**src/rtl/qnr_div_scheduler.sv**
```systemverilog
// rtl/qnr_div_scheduler.sv - shares one fixed-latency pipelined divider between two requesters
// Results are tagged down a matching shift pipe and land in a credited result FIFO.
module qnr_div_scheduler #(
   parameter int DW     = 16,
   parameter int LAT    = 16,
   parameter int FDEPTH = 4
) (
   input  logic          clk,
   input  logic          rst,
   input  logic          req0_valid,
   input  logic [DW-1:0] req0_num,
   input  logic [DW-1:0] req0_den,
   output logic          req0_ready,
   input  logic          req1_valid,
   input  logic [DW-1:0] req1_num,
   input  logic [DW-1:0] req1_den,
   output logic          req1_ready,
   output logic [DW-1:0] div_num,
   output logic [DW-1:0] div_den,
   input  logic [DW-1:0] div_q,
   output logic          res_valid,
   input  logic          res_ready,
   output logic [DW-1:0] res_q,
   output logic          res_id,
   output logic          busy
);
   localparam int CW = $clog2(LAT + FDEPTH + 1);
   localparam int OW = $clog2(FDEPTH + 1);
   localparam int PW = $clog2(FDEPTH);

   logic              rr;
   logic [LAT-1:0]    tag_v;
   logic [LAT-1:0]    tag_id;
   logic [CW-1:0]     inflight;
   logic [OW-1:0]     occ;
   logic [PW-1:0]     wptr;
   logic [PW-1:0]     rptr;
   logic [DW-1:0]     mem_q [FDEPTH];
   logic [FDEPTH-1:0] mem_id;
   logic [CW:0]       used;
   logic              allow;
   logic              grant0;
   logic              grant1;
   logic              grant;
   logic              push;
   logic              pop;

   // A pop in the same cycle is deliberately not credited back to the issue check.
   always_comb begin
      used   = (CW+1)'(occ) + (CW+1)'(inflight);
      allow  = !rst && (used < (CW+1)'(FDEPTH));
      grant0 = allow && req0_valid && (!req1_valid || !rr);
      grant1 = allow && req1_valid && (!req0_valid || rr);
      grant  = grant0 || grant1;
      div_num = '0;
      div_den = '0;
      if (grant0) begin
         div_num = req0_num;
         div_den = req0_den;
      end else if (grant1) begin
         div_num = req1_num;
         div_den = req1_den;
      end
   end

   assign req0_ready = grant0;
   assign req1_ready = grant1;
   assign push       = tag_v[LAT-1];
   assign res_valid  = (occ != '0);
   assign pop        = res_valid && res_ready;
   assign res_q      = mem_q[rptr];
   assign res_id     = mem_id[rptr];
   assign busy       = (inflight != '0) || (occ != '0);

   always_ff @(posedge clk) begin
      if (rst) begin
         rr       <= 1'b0;
         tag_v    <= '0;
         tag_id   <= '0;
         inflight <= '0;
         occ      <= '0;
         wptr     <= '0;
         rptr     <= '0;
      end else begin
         if (grant) rr <= grant0;
         tag_v[0]  <= grant;
         tag_id[0] <= grant1;
         for (int i = 1; i < LAT; i++) begin
            tag_v[i]  <= tag_v[i-1];
            tag_id[i] <= tag_id[i-1];
         end
         if (grant && !push)      inflight <= inflight + 1'b1;
         else if (!grant && push) inflight <= inflight - 1'b1;
         if (push && !pop)        occ <= occ + 1'b1;
         else if (pop && !push)   occ <= occ - 1'b1;
         if (push) wptr <= (wptr == PW'(FDEPTH - 1)) ? '0 : wptr + 1'b1;
         if (pop)  rptr <= (rptr == PW'(FDEPTH - 1)) ? '0 : rptr + 1'b1;
      end
   end

   always_ff @(posedge clk) begin
      if (push) begin
         mem_q[wptr]  <= div_q;
         mem_id[wptr] <= tag_id[LAT-1];
      end
   end

   no_fifo_overflow: assert property (@(posedge clk) disable iff (rst)
      !(push && occ == OW'(FDEPTH)));
endmodule

```
**config.mk**
```make
export PLATFORM = asap7
export DESIGN_NAME = qnr_div_scheduler
export DESIGN_NICKNAME = d
export VERILOG_FILES = /design/src/rtl/qnr_div_scheduler.sv
export SDC_FILE = /design/constraint.sdc
export NUM_CORES = 1
export LEC_CHECK = 0
export BUFFER_PORTS_ARGS = -buffer_cell BUFx2_ASAP7_75t_R
export CAP_MARGIN = 30
export CORE_MARGIN = 0.75
export CORE_UTILIZATION = 35
export CORNER = TC
export DETAILED_ROUTE_END_ITERATION = 7
export PLACE_DENSITY = 0.66
export SYNTH_ARGS = -nofsm -noshare
export SYNTH_HDL_FRONTEND = slang
export SYNTH_SLANG_ARGS = --single-unit
```
**constraint.sdc**
```tcl
# times in ps, capacitances in fF
create_clock -name clk -period 610 [get_ports clk]
set_input_delay 152.5 -clock clk [delete_from_list [all_inputs] [get_ports clk]]
set_output_delay 152.5 -clock clk [all_outputs]
set_load 3 [all_outputs]
```
# ---- Word-level counts from Yosys, hierarchy flattened
# Memory sizes are Yosys's and may differ from the RTL's. A register that Yosys moved wholly into a read port is not among the register bits.
# Cells that the tools add are included.
dict set report word_totals {
  in_bits 85
  elab_cells 67
  ram_bits 64
  memories 1
  reg_bits 49
}
# name words width rd rd_clocked_by_memory_dff wr line
set memory_table {}
lappend memory_table {mem_q 4 16 1 1 1 38} ;# logic [DW-1:0] mem_q [FDEPTH];
dict set report classes {
  n_mux 19
  reduce_logical 26
  n_lt_le_gt_ge 4
  eq_ne 2
  addsub 7
}
# operator n
set op_table {}
lappend op_table {{16-bit two-way mux} 4}
lappend op_table {{1-bit logical AND} 11}
lappend op_table {{5-bit two-way mux} 2}
lappend op_table {{2-bit two-way mux} 4}
lappend op_table {{1-bit zero test} 7}
lappend op_table {{3-bit by 5-bit adder with 6-bit output} 1}
lappend op_table {{2-bit by 3-bit less-than comparator with 1-bit output (second input constant)} 2}
lappend op_table {{6-bit by 3-bit less-than comparator with 1-bit output (second input constant)} 1}
lappend op_table {{3-bit two-way mux} 2}
lappend op_table {{5-bit by 1-bit adder with 5-bit output (second input constant)} 1}
lappend op_table {{5-bit nonzero test} 1}
lappend op_table {{5-bit by 1-bit subtractor with 5-bit output (second input constant)} 1}
lappend op_table {{2-bit by 1-bit adder with 2-bit output (second input constant)} 2}
lappend op_table {{4-bit bitwise mux} 1}
lappend op_table {{2-bit equality test (second input constant)} 2}
lappend op_table {{1-bit logical OR} 4}
lappend op_table {{1-bit two-way mux} 4}
lappend op_table {{2-bit nonzero test} 2}
lappend op_table {{3-bit by 1-bit adder with 3-bit output (second input constant)} 1}
lappend op_table {{3-bit nonzero test} 1}
lappend op_table {{3-bit by 1-bit subtractor with 3-bit output (second input constant)} 1}
lappend op_table {{1-bit binary-select mux with 2-bit select} 1}
lappend op_table {{1-bit demux with 2-bit select} 1}
lappend op_table {{2-bit by 1-bit greater-or-equal comparator with 1-bit output (second input constant)} 1}

# ---- Logic depth before layout (Yosys ltp)
# Gate-level depths: netlist of run 1.
dict set report logic_depth {
  word_depth 10
  ltp_mapped 9
}

# ---- Worst setup path before layout of run 1
# No wires, ideal clock.
dict set report synth_path {
  path_kind {input to output}
  startpoint {input rst}
  endpoint {output div_num[10]}
  slack_ps 99.4
  t_arrival_ps 358.1
  n_path_buf 3
  cell_stages 7
  path_cell_list {BUFx2 > INVx1 > AND5x2 > OA211x2 > BUFx6f > BUFx6f > AO22x2}
}
dict set report synth_between {
  word_cells_on_any_way 8
  cone_classes {2 x mux; 6 x reduce/logical}
}
# item line
set synth_lines {}
lappend synth_lines {{start, declared} 9} ;# input logic rst,
lappend synth_lines {{1-bit zero test} 51} ;# allow = !rst && (used < (CW+1)'(FDEPTH));
lappend synth_lines {{1-bit logical AND} 51}
lappend synth_lines {{1-bit logical AND (2 in a row)} 52} ;# grant0 = allow && req0_valid && (!req1_valid || !rr);
lappend synth_lines {{net req0_ready} 13} ;# output logic req0_ready,
lappend synth_lines {{16-bit two-way mux} 57} ;# if (grant0) begin
lappend synth_lines {{end, declared} 18} ;# output logic [DW-1:0] div_num,
# The timed path passes the listed nets, and every way through them passes these cells.

# ---- Worst setup path in the final report of run 1
dict set report layout_path {
  startpoint {register occ[0]}
  endpoint {output div_den[4]}
}
dict set report layout_between {
  elab_chain_len 7
  word_cells_on_any_way 9
  cone_classes {1 x add/sub; 1 x order compare; 2 x mux; 5 x reduce/logical}
}
# item line
set layout_lines {}
lappend layout_lines {{start, declared} 35} ;# logic [OW-1:0] occ;
lappend layout_lines {{start signal, assigned} 94} ;# if (push && !pop) occ <= occ + 1'b1;
lappend layout_lines {{start signal, assigned} 95} ;# else if (pop && !push) occ <= occ - 1'b1;
lappend layout_lines {{3-bit by 5-bit adder with 6-bit output *} 50} ;# used = (CW+1)'(occ) + (CW+1)'(inflight);
lappend layout_lines {{6-bit by 3-bit less-than comparator with 1-bit output *} 51}
lappend layout_lines {{1-bit logical AND *} 51}
lappend layout_lines {{1-bit logical AND (2 in a row)} 53} ;# grant1 = allow && req1_valid && (!req0_valid || rr);
lappend layout_lines {{16-bit two-way mux} 60} ;# end else if (grant1) begin
lappend layout_lines {{16-bit two-way mux *} 57}
lappend layout_lines {{end, declared} 19} ;# output logic [DW-1:0] div_den,
# Mark *: on every way between the ends. The rest lies on a longest branch, timed or not.

==> flow_metrics.tcl, run 1 <==
set metrics [dict create \
    numPortBuffers 137 \
    hold_slack_ps 45.4 \
    drtPass1Iterations 4 \
    max_stage_delay_ps 81 \
    worstPathMaxFanout 34 \
    grt_max_degree 65 \
    ys.flop_type "DFFHQNx1" \
    wl_m4_um 121 \
    fmax_mhz 1770 \
    crit_type "reg2out" \
    grt_pass1_vias 5039 \
    drive_gt1_share_pct 38.4 \
    dieHeight_um 16.0 \
    ys_seq_area_share_pct 45.4 \
    cts_hold_buffers 0 \
    core_area_um2 207 \
    cts_tree "done" \
    min_path_type "reg2reg" \
    cts.repair.resized 0 \
    fin_setup_tns_ps 0 \
    startpoint_type "flip-flop" \
    cts_buffer_depth 2 \
    yosys_warnings 1 \
    grt_overflow_total 0 \
    htreeDepth 4 \
    syn_area_um2 73.8 \
    arrival_ps 414 \
    cp.buffers_inverters 1 \
    slew_headroom_pct 35.9 \
    setup_ws_ps 43.6 \
    wl_um 1370 \
    final-max-slew-violation-count 0 \
    grt_usage_pct 6.65 \
    p_per_area_mw_per_mm2 6820 \
    hold_violations 0 \
    synth_nets 641 \
    cts_buffers 17 \
    clk_latency_ps 82 \
    final_common_cell "BUFx2" \
    wire_per_inst_um 1.71 \
    clk_pin_slew_ps 14 \
    status "complete, no violations" \
    final_cell_mix "BUFx2 (141), DFFHQNx1 (114), NOR2x1 (97), AO21x1 (83), INVx1 (48)" \
    leakagePower_uw 0.0824 \
    rsz0062_at_grt "no" \
    via_per_inst 6.29 \
    start_util_pct 35.6 \
    clock_skew_ps 4.54 \
    max_cap_violations 0 \
    slowest_stage "DFFHQNx1" \
    min_period_over_period_pct 92.8 \
    cp_top_family "compound AO/OA/AOI/OAI gates" \
    gp_congestion 0.571 \
    syn_avg_cell_area_um2 0.133 \
    clock-sinks 115 \
    drc 0 \
    end_kind "primary output" \
    fin_crit_ps 566 \
    highest_layer "M5" \
    wl_m3_um 620 \
    place_hpwl_um 953 \
    synthArstFlopShare_pct 0 \
    n_antenna_cell 0 \
    core.rowCount 53 \
    crit_chain "AO211x2 > AND5x2 > OA211x2 > AO22x2 > BUFx2" \
    cp.required_ps 458 \
    via_count 5006 \
    cts_root_buf "BUFx4" \
    syn_to_final_growth_pct 21.4 \
    die_area_um2 257 \
    fp.dieW_um 16.0 \
    yosysUniqueCellTypes 30 \
    synth-seq-cells 115 \
    final_nets 763 \
    setup_viol 0 \
    ir_worst_vdd_mv 2.02 \
    wl_m2_um 552 \
    worst_pin_slew_ps 205 \
    ant_nets 0 \
    drtIter0Drc 167 \
    dpl_worst_slack_ps 67.7 \
    ios 138 \
    synthCells 555 \
    post-cts-setup-buffers 0 \
    grt_pass1_wl_um 2270 \
]
==> final timing paths <==
path	startpoint	end	slack (ps)	depth (start not counted)
min reg2reg	tag_v[8]	tag_v[9]	45	1
min	tag_v[8]	tag_v[9]	45	1
max	occ[0]	div_den[4]	44	5
max reg2reg	occ[0]	inflight[4]	211	8
==> through the flow <==
stage / power, µW / util [%] / cells / cell area [µm²]
CTS: 615 / 43.3 / 796 / 89.6
finish: 611 / 43.3 / 796 / 89.6
global placement: 351 / 40.6 / 764 / 84.1
detailed placement: 352 / 40.6 / 764 / 84.1
floorplan: 324 / - / 555 / 73.8
global route: 628 / 43.3 / 796 / 89.6
==> sequential cells by signal (all words and copies together), names as in the netlist, named ones only <==
name	count
tag_id	16
rr	1
rptr	2
mem_id	4
inflight	5
mem_q	64
tag_v	16
wptr	2
occ	3
==> power breakdown <==
part	total [µW]	internal [µW]	switching, µW
registers	249	238	10.9
clock network	266	173	92.5
logic	95.7	49.4	46.2
==> worst register-to-register path, stage delays in order (launching register included) <==
cell and delay (ps):
DFFHQNx1 81, AO211x2 41, AND5x2 57, AND3x1 42, FAx1 37, OR3x1 37, AO21x1 27, OR5x1 50
NAND2x1 13
==> cells in the mapped netlist (2+ instances only) <==
library cell,number,area (µm²)
AND2x2,5,0.437
AND3x1,11,0.962
AND4x1,3,0.306
AO21x1,83,7.26
AO22x1,4,0.525
AO22x2,28,4.08
AOI21x1,3,0.350
BUFx2,34,2.48
BUFx6f,5,0.729
DFFHQNx1,115,33.5
INVx1,48,2.10
NAND2x1,46,4.02
NOR2x1,97,8.49
OA211x2,21,2.45
OA21x2,24,2.45
OAI21x1,2,0.233
OR2x2,2,0.175
OR3x1,8,0.700
OR4x1,2,0.204
XNOR2x2,2,0.321
XOR2x2,3,0.481
==> cells by family after synthesis <==
family / after synthesis / synth area share (%)
adder cells (fa/ha/maj): 1 / 0.277
buffers and inverters: 89 / 7.47
XOR/XNOR: 5 / 1.09
flip-flops: 115 / 45.4
AO/OA/AOI/OAI: 166 / 23.8
AND/OR/NAND/NOR: 179 / 21.9
==> routing by layer <==
| metal | track usage (%) | up-vias |
|---|---|---|
| M7 | 0 | - |
| M4 | 3.02 | 66 |
| M6 | 0 | 0 |
| M2 | 14.4 | 2579 |
| M5 | 2.84 | 0 |
| M1 | - | 2089 |
| M3 | 12.4 | 272 |
==> final cells by class <==
type / instances / area, µm²
Fill cell: 957 / 117
Multi-Input combinational cell: 351 / 34.8
Sequential cell: 115 / 33.5
Timing Repair Buffer: 144 / 10.6
Clock buffer: 28 / 5.15
Tap cell: 106 / 3.09
Inverter: 48 / 2.10
Clock inverter: 4 / 0.350
Power figures use the tool's default switching activity.
==> run 2, diff against run 1 <==
- CELL_PAD_IN_SITES_DETAIL_PLACEMENT: not set -> 2
- CELL_PAD_IN_SITES_GLOBAL_PLACEMENT: not set -> 2
- PLACE_DENSITY: 0.66 -> 0.91
==> flow_metrics.tcl, run 2 (synthesis results as in run 1) <==
set metrics [dict create \
    grt_pass1_wl_um 2840 \
    regToRegSetupSlack_ps 192 \
    cts.repair.resized 0 \
    grt_pass1_vias 5657 \
    crit_type "reg2out" \
    wl_um 1800 \
    wire_per_inst_um 2.27 \
    ant_nets 0 \
    die_area_um2 257 \
    clk_pin_slew_ps 13 \
    cts_buffers 17 \
    crit_chain "AO211x2 > AND5x2 > OA211x2 > AO22x1 > BUFx2" \
    gp_congestion 0.604 \
    reg_top3 "mem_q (64), tag_id (16), tag_v (16)" \
    drc 0 \
    final_cell_mix "BUFx2 (144), DFFHQNx1 (114), NOR2x1 (97), AO21x1 (83), INVx1 (48)" \
    ff2ff_path_depth 8 \
    dieHeight_um 16.0 \
    min_path_type "reg2reg" \
    cts_root_buf "BUFx4" \
    cts_buffer_depth 2 \
    slowest_stage "DFFHQNx1" \
    startpoint_type "flip-flop" \
    combPwrFrac_pct 16.4 \
    core.rowCount 53 \
    min_period_over_period_pct 94.4 \
    hold_violations 0 \
    worstPathMaxFanout 34 \
    rsz0062_at_grt "no" \
    grt_overflow_total 0 \
    ir_worst_vdd_mv 2.31 \
    reg2reg_from "occ[0]" \
    power.clock.fraction_pct 43.3 \
    cp_top_family "compound AO/OA/AOI/OAI gates" \
    numPortBuffers 137 \
    switching_share_pct 24.0 \
    max_cap_violations 0 \
    pwr-share-seq_pct 40.3 \
    slew_headroom_pct 31.6 \
    worst_pin_slew_ps 219 \
    via_per_inst 6.56 \
    fp.dieW_um 16.0 \
    arrival_ps 424 \
    leakagePower_uw 0.0828 \
    htreeDepth 4 \
    critical_path_depth 5 \
    syn_to_final_growth_pct 21.5 \
    post-cts-setup-buffers 0 \
    largest-register "mem_q" \
    start_util_pct 35.6 \
    cp.buffers_inverters 1 \
    fin_crit_ps 576 \
    switchingPower_uw 148 \
    via_count 5224 \
    max_stage_delay_ps 82 \
    n_antenna_cell 0 \
    ios 138 \
    largest_reg_flops 64 \
    crit_path_start "occ[0]" \
    cts_tree "done" \
    place_hpwl_um 1310 \
    drtPass1Iterations 3 \
    final_common_cell "BUFx2" \
    fin_util_pct 43.3 \
    clock_skew_ps 4.14 \
    grt_usage_pct 8.65 \
    status "complete, no violations" \
    cp.required_ps 458 \
    clock-sinks 115 \
    final-max-slew-violation-count 0 \
    drive_gt1_share_pct 38.4 \
    cp-endpoint "div_den[1]" \
    grt_max_degree 65 \
    drtIter0Drc 105 \
    core_area_um2 207 \
    final_nets 764 \
    p_per_area_mw_per_mm2 6850 \
    clk_latency_ps 81 \
    fmax_mhz 1740 \
    cts_hold_buffers 0 \
    hold_slack_ps 45.9 \
    reg2reg_to "inflight[4]" \
    end_kind "primary output" \
    setup_viol 0 \
    fin_setup_tns_ps 0 \
    p_int_uw 467 \
]
-- run 2: cell count changes in the layout (fill, tap and decap cells not counted) --
cell / change
BUFx10: +1
BUFx2: +3
BUFx4f: -1
BUFx6f: +1
INVx3: -2
INVx5: -2
-- run 2: per-layer routing --
layer	vias up	wire length, µm	GRT usage (%)
M4	77	172	4.99
M3	258	953	19.3
M6	4	5	0.246
M1	2090	-	-
M7	-	0	0
M2	2791	611	15.1
M5	4	61	2.24
-- run 2: power by group through the flow --
stage | registers, µW | logic [µW] | clock network [µW]
2_1_floorplan | 252 | 72.1 | 0
5_1_grt | 248 | 105 | 276
3_3_place_gp | 254 | 98.4 | 0
3_5_place_dp | 254 | 101 | 0
6_report | 248 | 101 | 266
4_1_cts | 248 | 102 | 268
-- run 2: worst min path at each step --
stage	start	end	slack [ps]	depth (start not counted)
floorplan	tag_id[14]	tag_id[15]	49	1
global placement	tag_id[6]	tag_id[7]	49	1
detailed placement	tag_id[7]	tag_id[8]	50	1
CTS	tag_v[7]	tag_v[8]	46	1
global route	tag_v[2]	tag_v[3]	48	1
finish	tag_v[2]	tag_v[3]	46	1
-- run 2: through the flow --
| stage | std cells | instance area [µm²] | worst slack [ps] | power [µW] |
|---|---|---|---|---|
| 2_1_floorplan | 555 | 73.8 | 99.4 | 324 |
| 3_3_place_gp | 765 | 84.3 | 72.4 | 352 |
| 3_5_place_dp | 765 | 84.3 | 59.6 | 355 |
| 4_1_cts | 796 | 89.7 | 34.8 | 618 |
| 5_1_grt | 796 | 89.7 | 17.3 | 630 |
| 6_report | 796 | 89.7 | 34.0 | 615 |
-- run 2: final cells by class --
cell class / count / area (µm²)
flip-flops and latches: 115 / 33.5
fillers: 1249 / 117
inverters: 48 / 2.10
clock buffers: 31 / 5.45
multi-input cells: 351 / 34.8
repair buffers: 145 / 10.7
well taps: 106 / 3.09
-- run 2: worst reg2reg max path: stages, from the launching register on --
cell      delay, ps
DFFHQNx1         82
AO211x2          43
AND5x2           58
AND3x1           44
FAx1             40
OR3x1            41
AO21x1           31
OR5x1            52
NAND2x1          13
==> run 3, diff against run 2 <==
- HOLD_SLACK_MARGIN: not set -> 8.0
- PLACE_DENSITY: 0.91 -> not set
- PLACE_DENSITY_LB_ADDON: not set -> 0.12
==> flow_metrics.tcl, run 3 (synthesis results as in run 1) <==
set metrics [dict create \
    grt_usage_pct 7.98 \
    clk_pin_slew_ps 15 \
    hold_depth 1 \
    grt_pass1_vias 5479 \
    cts_tree "done" \
    drc 0 \
    fin_crit_ps 572 \
    slew_headroom_pct 52.8 \
    crit_chain "AO211x2 > AND5x2 > OA211x2 > AO22x1 > BUFx2" \
    numPortBuffers 137 \
    drtIter0Drc 69 \
    arrival_ps 419 \
    worst_pin_slew_ps 151 \
    dieHeight_um 16.0 \
    cp.required_ps 458 \
    post-cts-setup-buffers 0 \
    reg2reg_from "occ[0]" \
    status "complete, no violations" \
    wl_um 1630 \
    n_antenna_cell 0 \
    grt_overflow_total 0 \
    cts_root_buf "BUFx4" \
    gp_congestion 0.592 \
    ios 138 \
    via_per_inst 6.38 \
    via_count 5094 \
    start_util_pct 35.6 \
    htreeDepth 4 \
    final_cells 798 \
    fin_setup_tns_ps 0 \
    max_cap_violations 0 \
    die_area_um2 257 \
    reg2reg_to "inflight[4]" \
    largest_reg_flops 64 \
    hold_violations 0 \
    drive_gt1_share_pct 38.6 \
    min_period_over_period_pct 93.7 \
    wire_per_inst_um 2.05 \
    p_per_area_mw_per_mm2 7390 \
    place_hpwl_um 1160 \
    clock-sinks 115 \
    final_cell_mix "BUFx2 (137), DFFHQNx1 (114), NOR2x1 (97), AO21x1 (83), INVx1 (48)" \
    syn_to_final_growth_pct 23.6 \
    core.rowCount 53 \
    leakagePower_uw 0.0855 \
    grt_max_degree 35 \
    clk_latency_ps 83 \
    worstPathMaxFanout 34 \
    cts.repair.resized 0 \
    fmax_mhz 1750 \
    cts_buffer_depth 2 \
    ant_nets 0 \
    crit_path_start "occ[0]" \
    clock_skew_ps 5.90 \
    startpoint_type "flip-flop" \
    dp.cells 766 \
    max_stage_delay_ps 82 \
    largest-register "mem_q" \
    min_path_type "reg2reg" \
    fp.dieW_um 16.0 \
    final-max-slew-violation-count 0 \
    core_area_um2 207 \
    cts_buffers 17 \
    drtPass1Iterations 3 \
    num-fill-cells 1303 \
    slowest_stage "DFFHQNx1" \
    reg_top3 "mem_q (64), tag_id (16), tag_v (16)" \
    rsz0062_at_grt "no" \
    regToRegSetupSlack_ps 208 \
    final_nets 765 \
    setup_viol 0 \
    cts_hold_buffers 0 \
    end_kind "primary output" \
    final_common_cell "BUFx2" \
    ff2ff_path_depth 8 \
    ir_worst_vdd_mv 1.94 \
    cp-endpoint "div_num[15]" \
    grt_pass1_wl_um 2630 \
    crit_type "reg2out" \
]
## run 3: worst min path at each step
| stage | startpoint | end | slack [ps] |
|---|---|---|---|
| after floorplan | tag_id[14] | tag_id[15] | 49 |
| after global placement | tag_v[0] | tag_v[1] | 49 |
| after detailed placement | tag_v[10] | tag_v[11] | 50 |
| after CTS | tag_v[9] | tag_v[10] | 46 |
| after global routing | tag_v[4] | tag_v[5] | 46 |
| final | tag_v[4] | tag_v[5] | 45 |
## run 3: final cells by class
type	instances	area [µm²]	area share (%)
clock buffer	28	6.52	7.14
inverter	48	2.10	2.30
tap	106	3.09	3.39
sequential	115	33.5	36.8
clock inverter	4	0.365	0.400
multi-input combinational	351	34.8	38.1
timing repair buffer	146	10.8	11.9
## run 3: stage by stage
stage                     cell area [µm²]  power (µW)  util (%)  hold slack, ps  worst slack (ps)
final                                91.2         674      44.1            45.2              38.5
after global routing                 91.2         692      44.1            46.3              20.8
after CTS                            91.2         681      44.1            46.0              34.3
after detailed placement             84.3         354      40.7            49.6              62.5
after global placement               84.3         352      40.7            48.9              67.3
after floorplan                      73.8         324         -            48.6              99.4
## run 3: routing by layer
layer  vias to the layer above  routed length, µm  GRT usage (%)
M1                        2093                  -              -
M2                        2689                636           15.5
M3                         210                794           16.4
M4                         102                104           3.60
M5                           0                 98           3.41
M6                           0                  0              0
M7                           -                  0              0
## run 3: power by group
part           internal [µW]  switching, µW
Clock                    229           99.3
Sequential               238           9.14
Combinational           49.9           48.8
## run 3: worst max-delay path, delay by kind of cell (launching register included)
kind / cells / cell delay, ps
buffers and inverters: 1 / 25
AOI/OAI and AO/OA: 3 / 164
and+or+nand+nor: 1 / 56
DFF: 1 / 82
